`src/rtl/pipeline2_decode_pkg.sv`:
```
// Shared processor parameters: datapath widths, instruction field
// positions and opcode constants used by the decode and execute stages.
package pipeline2_decode_pkg;

    localparam int PC_WIDTH       = 16;
    localparam int INSTR_WIDTH    = 32;
    localparam int DATA_WIDTH     = 32;
    localparam int REG_ADDR_WIDTH = 5;
    localparam int OPCODE_WIDTH   = 6;

    localparam int NUM_REGS = 1 << REG_ADDR_WIDTH;

    // Instruction field bit positions
    localparam int OPC_MSB = 31;
    localparam int OPC_LSB = 26;
    localparam int RD_MSB  = 25;
    localparam int RD_LSB  = 21;
    localparam int RS_MSB  = 20;
    localparam int RS_LSB  = 16;
    localparam int RT_MSB  = 15;
    localparam int RT_LSB  = 11;
    localparam int IMM_MSB = 15;
    localparam int IMM_LSB = 0;
    localparam int IMM_WIDTH = IMM_MSB - IMM_LSB + 1;

    // Execute stage raises ex_load when its opcode matches this
    localparam logic [OPCODE_WIDTH-1:0] OP_LOAD = 6'h23;

    // What the decode pipeline register does on the next edge
    typedef enum logic [1:0] {
        UPD_CAPTURE,
        UPD_HOLD,
        UPD_BUBBLE,
        UPD_KILL
    } upd_e;

endpackage

```
`src/rtl/pipeline2_decode_if.sv`:
```
// Decode-stage bus: fetch-side inputs, execute/writeback feedback and
// the registered decode outputs. The decode stage uses the slave view.
interface pipeline2_decode_if #(
    parameter int PC_WIDTH       = pipeline2_decode_pkg::PC_WIDTH,
    parameter int INSTR_WIDTH    = pipeline2_decode_pkg::INSTR_WIDTH,
    parameter int DATA_WIDTH     = pipeline2_decode_pkg::DATA_WIDTH,
    parameter int REG_ADDR_WIDTH = pipeline2_decode_pkg::REG_ADDR_WIDTH,
    parameter int OPCODE_WIDTH   = pipeline2_decode_pkg::OPCODE_WIDTH
);
    // fetch side
    logic [INSTR_WIDTH-1:0]    instr;
    logic [PC_WIDTH-1:0]       pc_in;
    logic                      valid_in;
    logic                      stall_out;
    // control / feedback
    logic                      flush;
    logic                      stall_in;
    logic [REG_ADDR_WIDTH-1:0] ex_rd;
    logic                      ex_load;
    logic                      wb_en;
    logic [REG_ADDR_WIDTH-1:0] wb_addr;
    logic [DATA_WIDTH-1:0]     wb_data;
    // execute side
    logic [OPCODE_WIDTH-1:0]   opcode;
    logic [REG_ADDR_WIDTH-1:0] rd;
    logic [DATA_WIDTH-1:0]     rs_data;
    logic [DATA_WIDTH-1:0]     rt_data;
    logic [DATA_WIDTH-1:0]     imm;
    logic [PC_WIDTH-1:0]       pc_out;
    logic                      valid_out;

    modport master (
        output instr, pc_in, valid_in, flush, stall_in, ex_rd, ex_load,
               wb_en, wb_addr, wb_data,
        input  opcode, rd, rs_data, rt_data, imm, pc_out, valid_out, stall_out
    );

    modport slave (
        input  instr, pc_in, valid_in, flush, stall_in, ex_rd, ex_load,
               wb_en, wb_addr, wb_data,
        output opcode, rd, rs_data, rt_data, imm, pc_out, valid_out, stall_out
    );

endinterface

```
`src/rtl/pipeline2_decode_regfile.sv`:
```
// Register file: 2 combinational read ports, 1 synchronous write port.
// r0 is hardwired to zero; a same-cycle write is forwarded to readers.
module pipeline2_decode_regfile #(
    parameter int DATA_WIDTH = pipeline2_decode_pkg::DATA_WIDTH,
    parameter int ADDR_WIDTH = pipeline2_decode_pkg::REG_ADDR_WIDTH
) (
    input  logic                  clk_in,
    input  logic                  RST,
    input  logic                  wr_en,
    input  logic [ADDR_WIDTH-1:0] wr_addr,
    input  logic [DATA_WIDTH-1:0] wr_data,
    input  logic [ADDR_WIDTH-1:0] ra_addr,
    input  logic [ADDR_WIDTH-1:0] rb_addr,
    output logic [DATA_WIDTH-1:0] ra_data,
    output logic [DATA_WIDTH-1:0] rb_data
);
    localparam int NREGS = 1 << ADDR_WIDTH;

    logic [NREGS-1:0][DATA_WIDTH-1:0] mem;

    // Storage: clear on reset, commit writes except to r0
    always_ff @(posedge clk_in or negedge RST) begin
        if (!RST) begin
            mem <= '0;
        end else if (wr_en && (wr_addr != '0)) begin
            mem[wr_addr] <= wr_data;
        end
    end

    // Read port A: r0 reads zero, otherwise bypass a same-cycle write
    always_comb begin
        ra_data = mem[ra_addr];
        if (ra_addr == '0)
            ra_data = '0;
        else if (wr_en && (wr_addr == ra_addr))
            ra_data = wr_data;
    end

    // Read port B: same rules as port A
    always_comb begin
        rb_data = mem[rb_addr];
        if (rb_addr == '0)
            rb_data = '0;
        else if (wr_en && (wr_addr == rb_addr))
            rb_data = wr_data;
    end

endmodule

```
`src/rtl/pipeline2_decode.sv`:
```
// Decode stage: field extraction, register read, immediate sign
// extension, load-use hazard detection and the decode/execute register.
module pipeline2_decode #(
    parameter int PC_WIDTH       = pipeline2_decode_pkg::PC_WIDTH,
    parameter int INSTR_WIDTH    = pipeline2_decode_pkg::INSTR_WIDTH,
    parameter int DATA_WIDTH     = pipeline2_decode_pkg::DATA_WIDTH,
    parameter int REG_ADDR_WIDTH = pipeline2_decode_pkg::REG_ADDR_WIDTH,
    parameter int OPCODE_WIDTH   = pipeline2_decode_pkg::OPCODE_WIDTH
) (
    input  logic                clk_in,
    input  logic                RST,
    pipeline2_decode_if.slave   bus
);
    import pipeline2_decode_pkg::*;

    localparam int STAGES = 1;

    logic [OPCODE_WIDTH-1:0]   opc_f;
    logic [REG_ADDR_WIDTH-1:0] rd_f, rs_f, rt_f;
    logic [DATA_WIDTH-1:0]     imm_f;
    logic [DATA_WIDTH-1:0]     rs_rd, rt_rd;
    logic                      hazard;
    upd_e                      upd;

    // Registered state toward execute; vld_pipe[0] is the incoming valid
    logic [STAGES:0]           vld_pipe;
    logic [OPCODE_WIDTH-1:0]   opcode_q;
    logic [REG_ADDR_WIDTH-1:0] rd_q;
    logic [DATA_WIDTH-1:0]     rs_q, rt_q, imm_q;
    logic [PC_WIDTH-1:0]       pc_q;

    assign opc_f = bus.instr[OPC_MSB:OPC_LSB];
    assign rd_f  = bus.instr[RD_MSB:RD_LSB];
    assign rs_f  = bus.instr[RS_MSB:RS_LSB];
    assign rt_f  = bus.instr[RT_MSB:RT_LSB];
    assign imm_f = {{(DATA_WIDTH-IMM_WIDTH){bus.instr[IMM_MSB]}},
                    bus.instr[IMM_MSB:IMM_LSB]};

    assign vld_pipe[0] = bus.valid_in;

    pipeline2_decode_regfile #(
        .DATA_WIDTH (DATA_WIDTH),
        .ADDR_WIDTH (REG_ADDR_WIDTH)
    ) u_regfile (
        .clk_in  (clk_in),
        .RST     (RST),
        .wr_en   (bus.wb_en),
        .wr_addr (bus.wb_addr),
        .wr_data (bus.wb_data),
        .ra_addr (rs_f),
        .rb_addr (rt_f),
        .ra_data (rs_rd),
        .rb_data (rt_rd)
    );

    // Load-use hazard: a load in execute targets a source we are reading.
    // r0 is never a real dependency.
    always_comb begin
        hazard = bus.valid_in & bus.ex_load & (bus.ex_rd != '0) &
                 ((bus.ex_rd == rs_f) | (bus.ex_rd == rt_f));
    end

    // Pick the register update; flush beats stall beats hazard
    always_comb begin
        upd = UPD_CAPTURE;
        if (bus.flush)
            upd = UPD_KILL;
        else if (bus.stall_in)
            upd = UPD_HOLD;
        else if (hazard)
            upd = UPD_BUBBLE;
    end

    // Fetch must hold while we cannot take its instruction; a flush
    // replaces the fetch contents anyway, so never stall on one.
    assign bus.stall_out = !bus.flush & (bus.stall_in | hazard);

    // Decode/execute pipeline register. Kill and bubble only clear the
    // valid bit; the stale payload is harmless behind valid_out=0.
    always_ff @(posedge clk_in or negedge RST) begin
        if (!RST) begin
            vld_pipe[STAGES:1] <= '0;
            opcode_q <= '0;
            rd_q     <= '0;
            rs_q     <= '0;
            rt_q     <= '0;
            imm_q    <= '0;
            pc_q     <= '0;
        end else begin
            case (upd)
                UPD_KILL,
                UPD_BUBBLE: vld_pipe[STAGES:1] <= '0;
                UPD_HOLD:   ;
                default: begin
                    vld_pipe[STAGES:1] <= vld_pipe[STAGES-1:0];
                    opcode_q <= opc_f;
                    rd_q     <= rd_f;
                    rs_q     <= rs_rd;
                    rt_q     <= rt_rd;
                    imm_q    <= imm_f;
                    pc_q     <= bus.pc_in;
                end
            endcase
        end
    end

    assign bus.opcode    = opcode_q;
    assign bus.rd        = rd_q;
    assign bus.rs_data   = rs_q;
    assign bus.rt_data   = rt_q;
    assign bus.imm       = imm_q;
    assign bus.pc_out    = pc_q;
    assign bus.valid_out = vld_pipe[STAGES];

endmodule

```
`src/flat_wrapper.sv`:
```
// flat-port wrapper written by rule: the top's interface ports become plain ports
module pipeline2_decode_flat import pipeline2_decode_pkg::*;
#(
    parameter int PC_WIDTH       = pipeline2_decode_pkg::PC_WIDTH,
    parameter int INSTR_WIDTH    = pipeline2_decode_pkg::INSTR_WIDTH,
    parameter int DATA_WIDTH     = pipeline2_decode_pkg::DATA_WIDTH,
    parameter int REG_ADDR_WIDTH = pipeline2_decode_pkg::REG_ADDR_WIDTH,
    parameter int OPCODE_WIDTH   = pipeline2_decode_pkg::OPCODE_WIDTH
)
  (clk_in, RST, bus_instr, bus_pc_in, bus_valid_in, bus_flush, bus_stall_in, bus_ex_rd, bus_ex_load, bus_wb_en, bus_wb_addr, bus_wb_data, bus_opcode, bus_rd, bus_rs_data, bus_rt_data, bus_imm, bus_pc_out, bus_valid_out, bus_stall_out);
  pipeline2_decode_if #(.PC_WIDTH(PC_WIDTH), .INSTR_WIDTH(INSTR_WIDTH), .DATA_WIDTH(DATA_WIDTH), .REG_ADDR_WIDTH(REG_ADDR_WIDTH), .OPCODE_WIDTH(OPCODE_WIDTH)) bus_i ();
  input  logic clk_in;
  input  logic RST;
  input wire logic [$bits(bus_i.instr)-1:0] bus_instr;
  input wire logic [$bits(bus_i.pc_in)-1:0] bus_pc_in;
  input wire logic [$bits(bus_i.valid_in)-1:0] bus_valid_in;
  input wire logic [$bits(bus_i.flush)-1:0] bus_flush;
  input wire logic [$bits(bus_i.stall_in)-1:0] bus_stall_in;
  input wire logic [$bits(bus_i.ex_rd)-1:0] bus_ex_rd;
  input wire logic [$bits(bus_i.ex_load)-1:0] bus_ex_load;
  input wire logic [$bits(bus_i.wb_en)-1:0] bus_wb_en;
  input wire logic [$bits(bus_i.wb_addr)-1:0] bus_wb_addr;
  input wire logic [$bits(bus_i.wb_data)-1:0] bus_wb_data;
  output wire logic [$bits(bus_i.opcode)-1:0] bus_opcode;
  output wire logic [$bits(bus_i.rd)-1:0] bus_rd;
  output wire logic [$bits(bus_i.rs_data)-1:0] bus_rs_data;
  output wire logic [$bits(bus_i.rt_data)-1:0] bus_rt_data;
  output wire logic [$bits(bus_i.imm)-1:0] bus_imm;
  output wire logic [$bits(bus_i.pc_out)-1:0] bus_pc_out;
  output wire logic [$bits(bus_i.valid_out)-1:0] bus_valid_out;
  output wire logic [$bits(bus_i.stall_out)-1:0] bus_stall_out;
  assign bus_i.instr = bus_instr;
  assign bus_i.pc_in = bus_pc_in;
  assign bus_i.valid_in = bus_valid_in;
  assign bus_i.flush = bus_flush;
  assign bus_i.stall_in = bus_stall_in;
  assign bus_i.ex_rd = bus_ex_rd;
  assign bus_i.ex_load = bus_ex_load;
  assign bus_i.wb_en = bus_wb_en;
  assign bus_i.wb_addr = bus_wb_addr;
  assign bus_i.wb_data = bus_wb_data;
  assign bus_opcode = bus_i.opcode;
  assign bus_rd = bus_i.rd;
  assign bus_rs_data = bus_i.rs_data;
  assign bus_rt_data = bus_i.rt_data;
  assign bus_imm = bus_i.imm;
  assign bus_pc_out = bus_i.pc_out;
  assign bus_valid_out = bus_i.valid_out;
  assign bus_stall_out = bus_i.stall_out;
  pipeline2_decode #(.PC_WIDTH(PC_WIDTH), .INSTR_WIDTH(INSTR_WIDTH), .DATA_WIDTH(DATA_WIDTH), .REG_ADDR_WIDTH(REG_ADDR_WIDTH), .OPCODE_WIDTH(OPCODE_WIDTH)) u_core (.clk_in(clk_in), .RST(RST), .bus(bus_i));
endmodule
```
`config.mk`:
```
export PLATFORM = ihp-sg13g2
export DESIGN_NAME = pipeline2_decode_flat
export DESIGN_NICKNAME = d
export VERILOG_FILES = /design/src/rtl/pipeline2_decode_pkg.sv /design/src/rtl/pipeline2_decode_if.sv /design/src/rtl/pipeline2_decode_regfile.sv /design/src/rtl/pipeline2_decode.sv /design/src/flat_wrapper.sv
export SDC_FILE = /design/constraint.sdc
export NUM_CORES = 2
export LEC_CHECK = 0
export BUFFER_PORTS_ARGS = -buffer_cell sg13g2_buf_2
export CAP_MARGIN = 5
export CORE_MARGIN = 25
export CORE_UTILIZATION = 62
export CTS_CLUSTER_SIZE = 5
export DETAILED_ROUTE_END_ITERATION = 16
export PLACE_DENSITY_LB_ADDON = 0.15
export SYNTH_ARGS = -nofsm -noshare
export SYNTH_HDL_FRONTEND = slang
export SYNTH_HIERARCHICAL = 1
export SYNTH_SLANG_ARGS = --single-unit
```
`constraint.sdc`:
```
create_clock -name clk_in -period 1.6 [get_ports clk_in]
set_clock_uncertainty 0.15 [all_clocks]
set_input_delay 0.08 -clock clk_in [delete_from_list [all_inputs] [get_ports clk_in]]
set_output_delay 0.08 -clock clk_in [all_outputs]
set_load 0.005 [all_outputs]
```
==> impl_metrics.csv <==
group,metric,value,unit
clock_tree,cts_sinks,1100,
critical_path,reg2reg_depth,7,
power_and_ir_drop,cellPowerDensity,693.3,nW/um2
drt,vias,45545,
logic_synthesis,synth-seq-cells,1100,
layout,stdcell_count,5729,
floorplanning,num_rows,111,
critical_path,required,1.77,ns
grt,grt_overflow,0,
layout,postLayoutCoreUtil,0.7664,
power_and_ir_drop,swShare,0.1909,
drt,drtIter0Drc,4124,
clock_tree,cts_buffer_depth,4,
logic_synthesis,synth_nets,4461,
layout,mostFrequentLayoutCell,"mux2_1",
timing,period_needed,1.629,ns
logic_synthesis,yosysUniqueCellTypes,36,
layout,diodes,0,
placement,dp_hpwl,227300,um
critical_path,crit_start,"bus_wb_en",
timing,fmax,613.7,MHz
drt,drt_pre_antenna_iters,5,
floorplanning,taps,0,
drt,wl_metal3,140200,um
grt,antenna_found_initial,1,
timing,worst_pin_slew,0.4264,ns
critical_path,path_class,"in2reg",
outcome,status,"finished, violations left",
critical_path,cp_data_arrival_time,1.80,ns
logic_synthesis,ys_warn_count,5,
floorplanning,die_area,223600,um2
critical_path,r2r-end,"u_core/bus.rs_data[9]",
floorplanning,pin_count,222,
power_and_ir_drop,total_power,0.09417,W
floorplanning,core_area,177200,um2
drt,finalWirelength,305700,um
critical_path,reg2reg_setup_slack,-0.01,ns
worst_hold_path,hold_path_depth,4,
job,drv_cap,0,
timing,setup_tns,-0.1448,ns
critical_path,end_kind,"flop",
power_and_ir_drop,clkPwrFrac,0.372,
timing,setup_ws,-0.02950,ns
placement,port_buffers,221,
power_and_ir_drop,comb_power_share,0.126,
clock_tree,clock_latency,0.45,ns
drt,wl_metal2,142300,um
critical_path,critPathLaunchType,"input port",
layout,syn_to_final_growth,22.51,%
clock_tree,clockRootBuffer,"buf_16",
logic_synthesis,synth_cells,4364,
critical_path,crit_fanout,7,
placement,place_congestion,0.5750,
clock_tree,cts_tree,"built",
critical_path,timing.rr.start,"u_core/u_regfile/mem[425]",
timing,slew_headroom,0.8299,
worst_hold_path,hold_path_class,"in2reg",
placement,pre_cts_ws,-0.4748,ns
power_and_ir_drop,p_switching,0.01798,W
grt,first_global_vias,45628,
timing,final_hold_viol_count,0,
drt,vias_per_cell,7.950,
grt,grt_max_degree,17,
grt,grt_pass1_wl,425200,um
outcome,violations,"fanout limit, setup timing",
placement,dp_cells,5333,
logic_synthesis,avgSynthCellArea,25.41,um2
clock_tree,cts.clk_slew.worst_paths,0.02,ns
timing,slew_viol_final,0,
layout,drive_gt1_frac,0.2215,
drt,postRouteAntennaNets,0,
layout,fillers,6082,
drt,wl_metal4,21980,um
logic_synthesis,netlist_area,110900,um2
grt,grt_usage,0.1723,
clock_tree,cts_max_level,5,
drt,drcViolationCount,0,
layout,final_cell_mix,"mux2_1 (1,269), dfrbpq_1 (1,100), buf_1 (559), buf_2 (511), mux4_1 (389)",
timing,fin_crit_sh,1.018,
logic_synthesis,ys_seq_area_frac,0.4860,
drt,top_layer,"Metal5",
drt,routedWlPerCell,53.36,um
timing,rsz0062_at_grt,"no",
floorplanning,initial_core_util,0.6256,
floorplanning,die_w,472.9,um
floorplanning,fp.dieH,472.9,um
power_and_ir_drop,p_int,0.07618,W
timing,setup_viol,13,
power_and_ir_drop,p_leak,4060,nW
layout,fin_nets,5824,
power_and_ir_drop,seqPwrFrac,0.502,
critical_path,endpoint,"u_core/u_regfile/mem[392]",
clock_tree,numCtsBuffers,269,
power_and_ir_drop,irDropWorstVdd,34.41,mV
timing,drv_fanout,1,
==> per-layer routing <==
metal	vias to the layer above	track usage
Metal3	2319	0.2842
Metal4	79	0.01691
Metal1	20384	-
Metal5	-	0.001226
Metal2	22763	0.3984
==> worst max-delay path, stage by stage <==
cell and delay (ns):
dlygate4sd3_1 0.37, buf_2 0.13, nor2b_1 0.15, nand2b_1 0.25
nor2_1 0.21, buf_2 0.18, buf_1 0.22, mux2_1 0.21
==> cells by family after synthesis <==
group           synth area share
compound gates           0.03945
xor+xnor                0.002618
buf+inv                  0.08009
flops                     0.4860
mux                       0.3426
simple gates             0.04918
==> worst min path at each step <==
stage,from,to,slack [ns]
final,bus_instr[12],u_core/bus.imm[12],0.11
after global routing,bus_instr[12],u_core/bus.imm[12],0.02
after CTS,bus_instr[12],u_core/bus.imm[12],0.01
after detailed placement,bus_flush,u_core/bus.valid_out,0.08
after floorplan,bus_flush,u_core/bus.valid_out,-0.02
after global placement,bus_flush,u_core/bus.valid_out,0.06
==> cell type report <==
class / count / area (um2) / share of cell area
Inverter: 15 / 90.72 / 0.0006679
Multi-Input combinational cell: 2705 / 48120 / 0.3543
Clock buffer: 273 / 12380 / 0.09117
Sequential cell: 1100 / 53890 / 0.3967
Timing Repair Buffer: 1636 / 21350 / 0.1572
==> state kept, by name (all words and copies together) (netlist names) <==
name / flops
u_core/bus.imm: 16
u_core/bus.opcode: 6
u_core/bus.pc_out: 16
u_core/bus.rd: 5
u_core/bus.rs_data: 32
u_core/bus.rt_data: 32
u_core/bus.valid_out: 1
u_core/u_regfile/mem: 992
==> timing repair <==
item                                   CTS  global route
endpoints found under the hold margin  881             0
setup endpoints to repair                0            19
hold buffers                           122             0
setup buffers                            0             1
gates resized for setup                  0             3
==> through the flow <==
step	cell area, um2	hold slack, ns
2_1_floorplan	110900	-0.01728
3_3_place_gp	121400	0.06396
3_5_place_dp	121400	0.07521
4_1_cts	135800	0.01140
5_1_grt	135800	0.01935
6_report	135800	0.1105
==> cell usage after synthesis (all sizes together) <==
| cell | count | area (um2) |
|---|---|---|
| or3 | 6 | 76.20 |
| mux4 | 389 | 14820 |
| nand4 | 13 | 141.5 |
| a22oi | 67 | 726.9 |
| buf | 544 | 8789 |
| and2 | 18 | 163.3 |
| xor2 | 10 | 145.2 |
| nand2 | 106 | 816.5 |
| nand3b | 12 | 152.4 |
| o21ai | 188 | 1706 |
| nor4 | 43 | 479.0 |
| or4 | 3 | 43.55 |
| inv | 15 | 90.72 |
| a221oi | 86 | 1248 |
| nor3 | 64 | 580.6 |
| a21o | 26 | 330.2 |
| nor2 | 127 | 947.1 |
| and3 | 8 | 101.6 |
| dfrbpq | 1100 | 53890 |
| a21oi | 40 | 362.9 |
| or2 | 12 | 108.9 |
| nor2b | 42 | 399.2 |
| nand3 | 40 | 362.9 |
| nand2b | 119 | 1080 |
| mux2 | 1276 | 23160 |
| xnor2 | 10 | 145.2 |
==> power groups by stage <==
stage               logic (W)  registers, W  clock network (W)
detailed placement     0.0113        0.0473                  0
CTS                    0.0116        0.0471             0.0347
global route           0.0125        0.0476             0.0359
finish                 0.0119        0.0472             0.0351
floorplan             0.00792        0.0461                  0
global placement       0.0111        0.0471                  0
No activity file was read; power rests on OpenSTA's default activity.
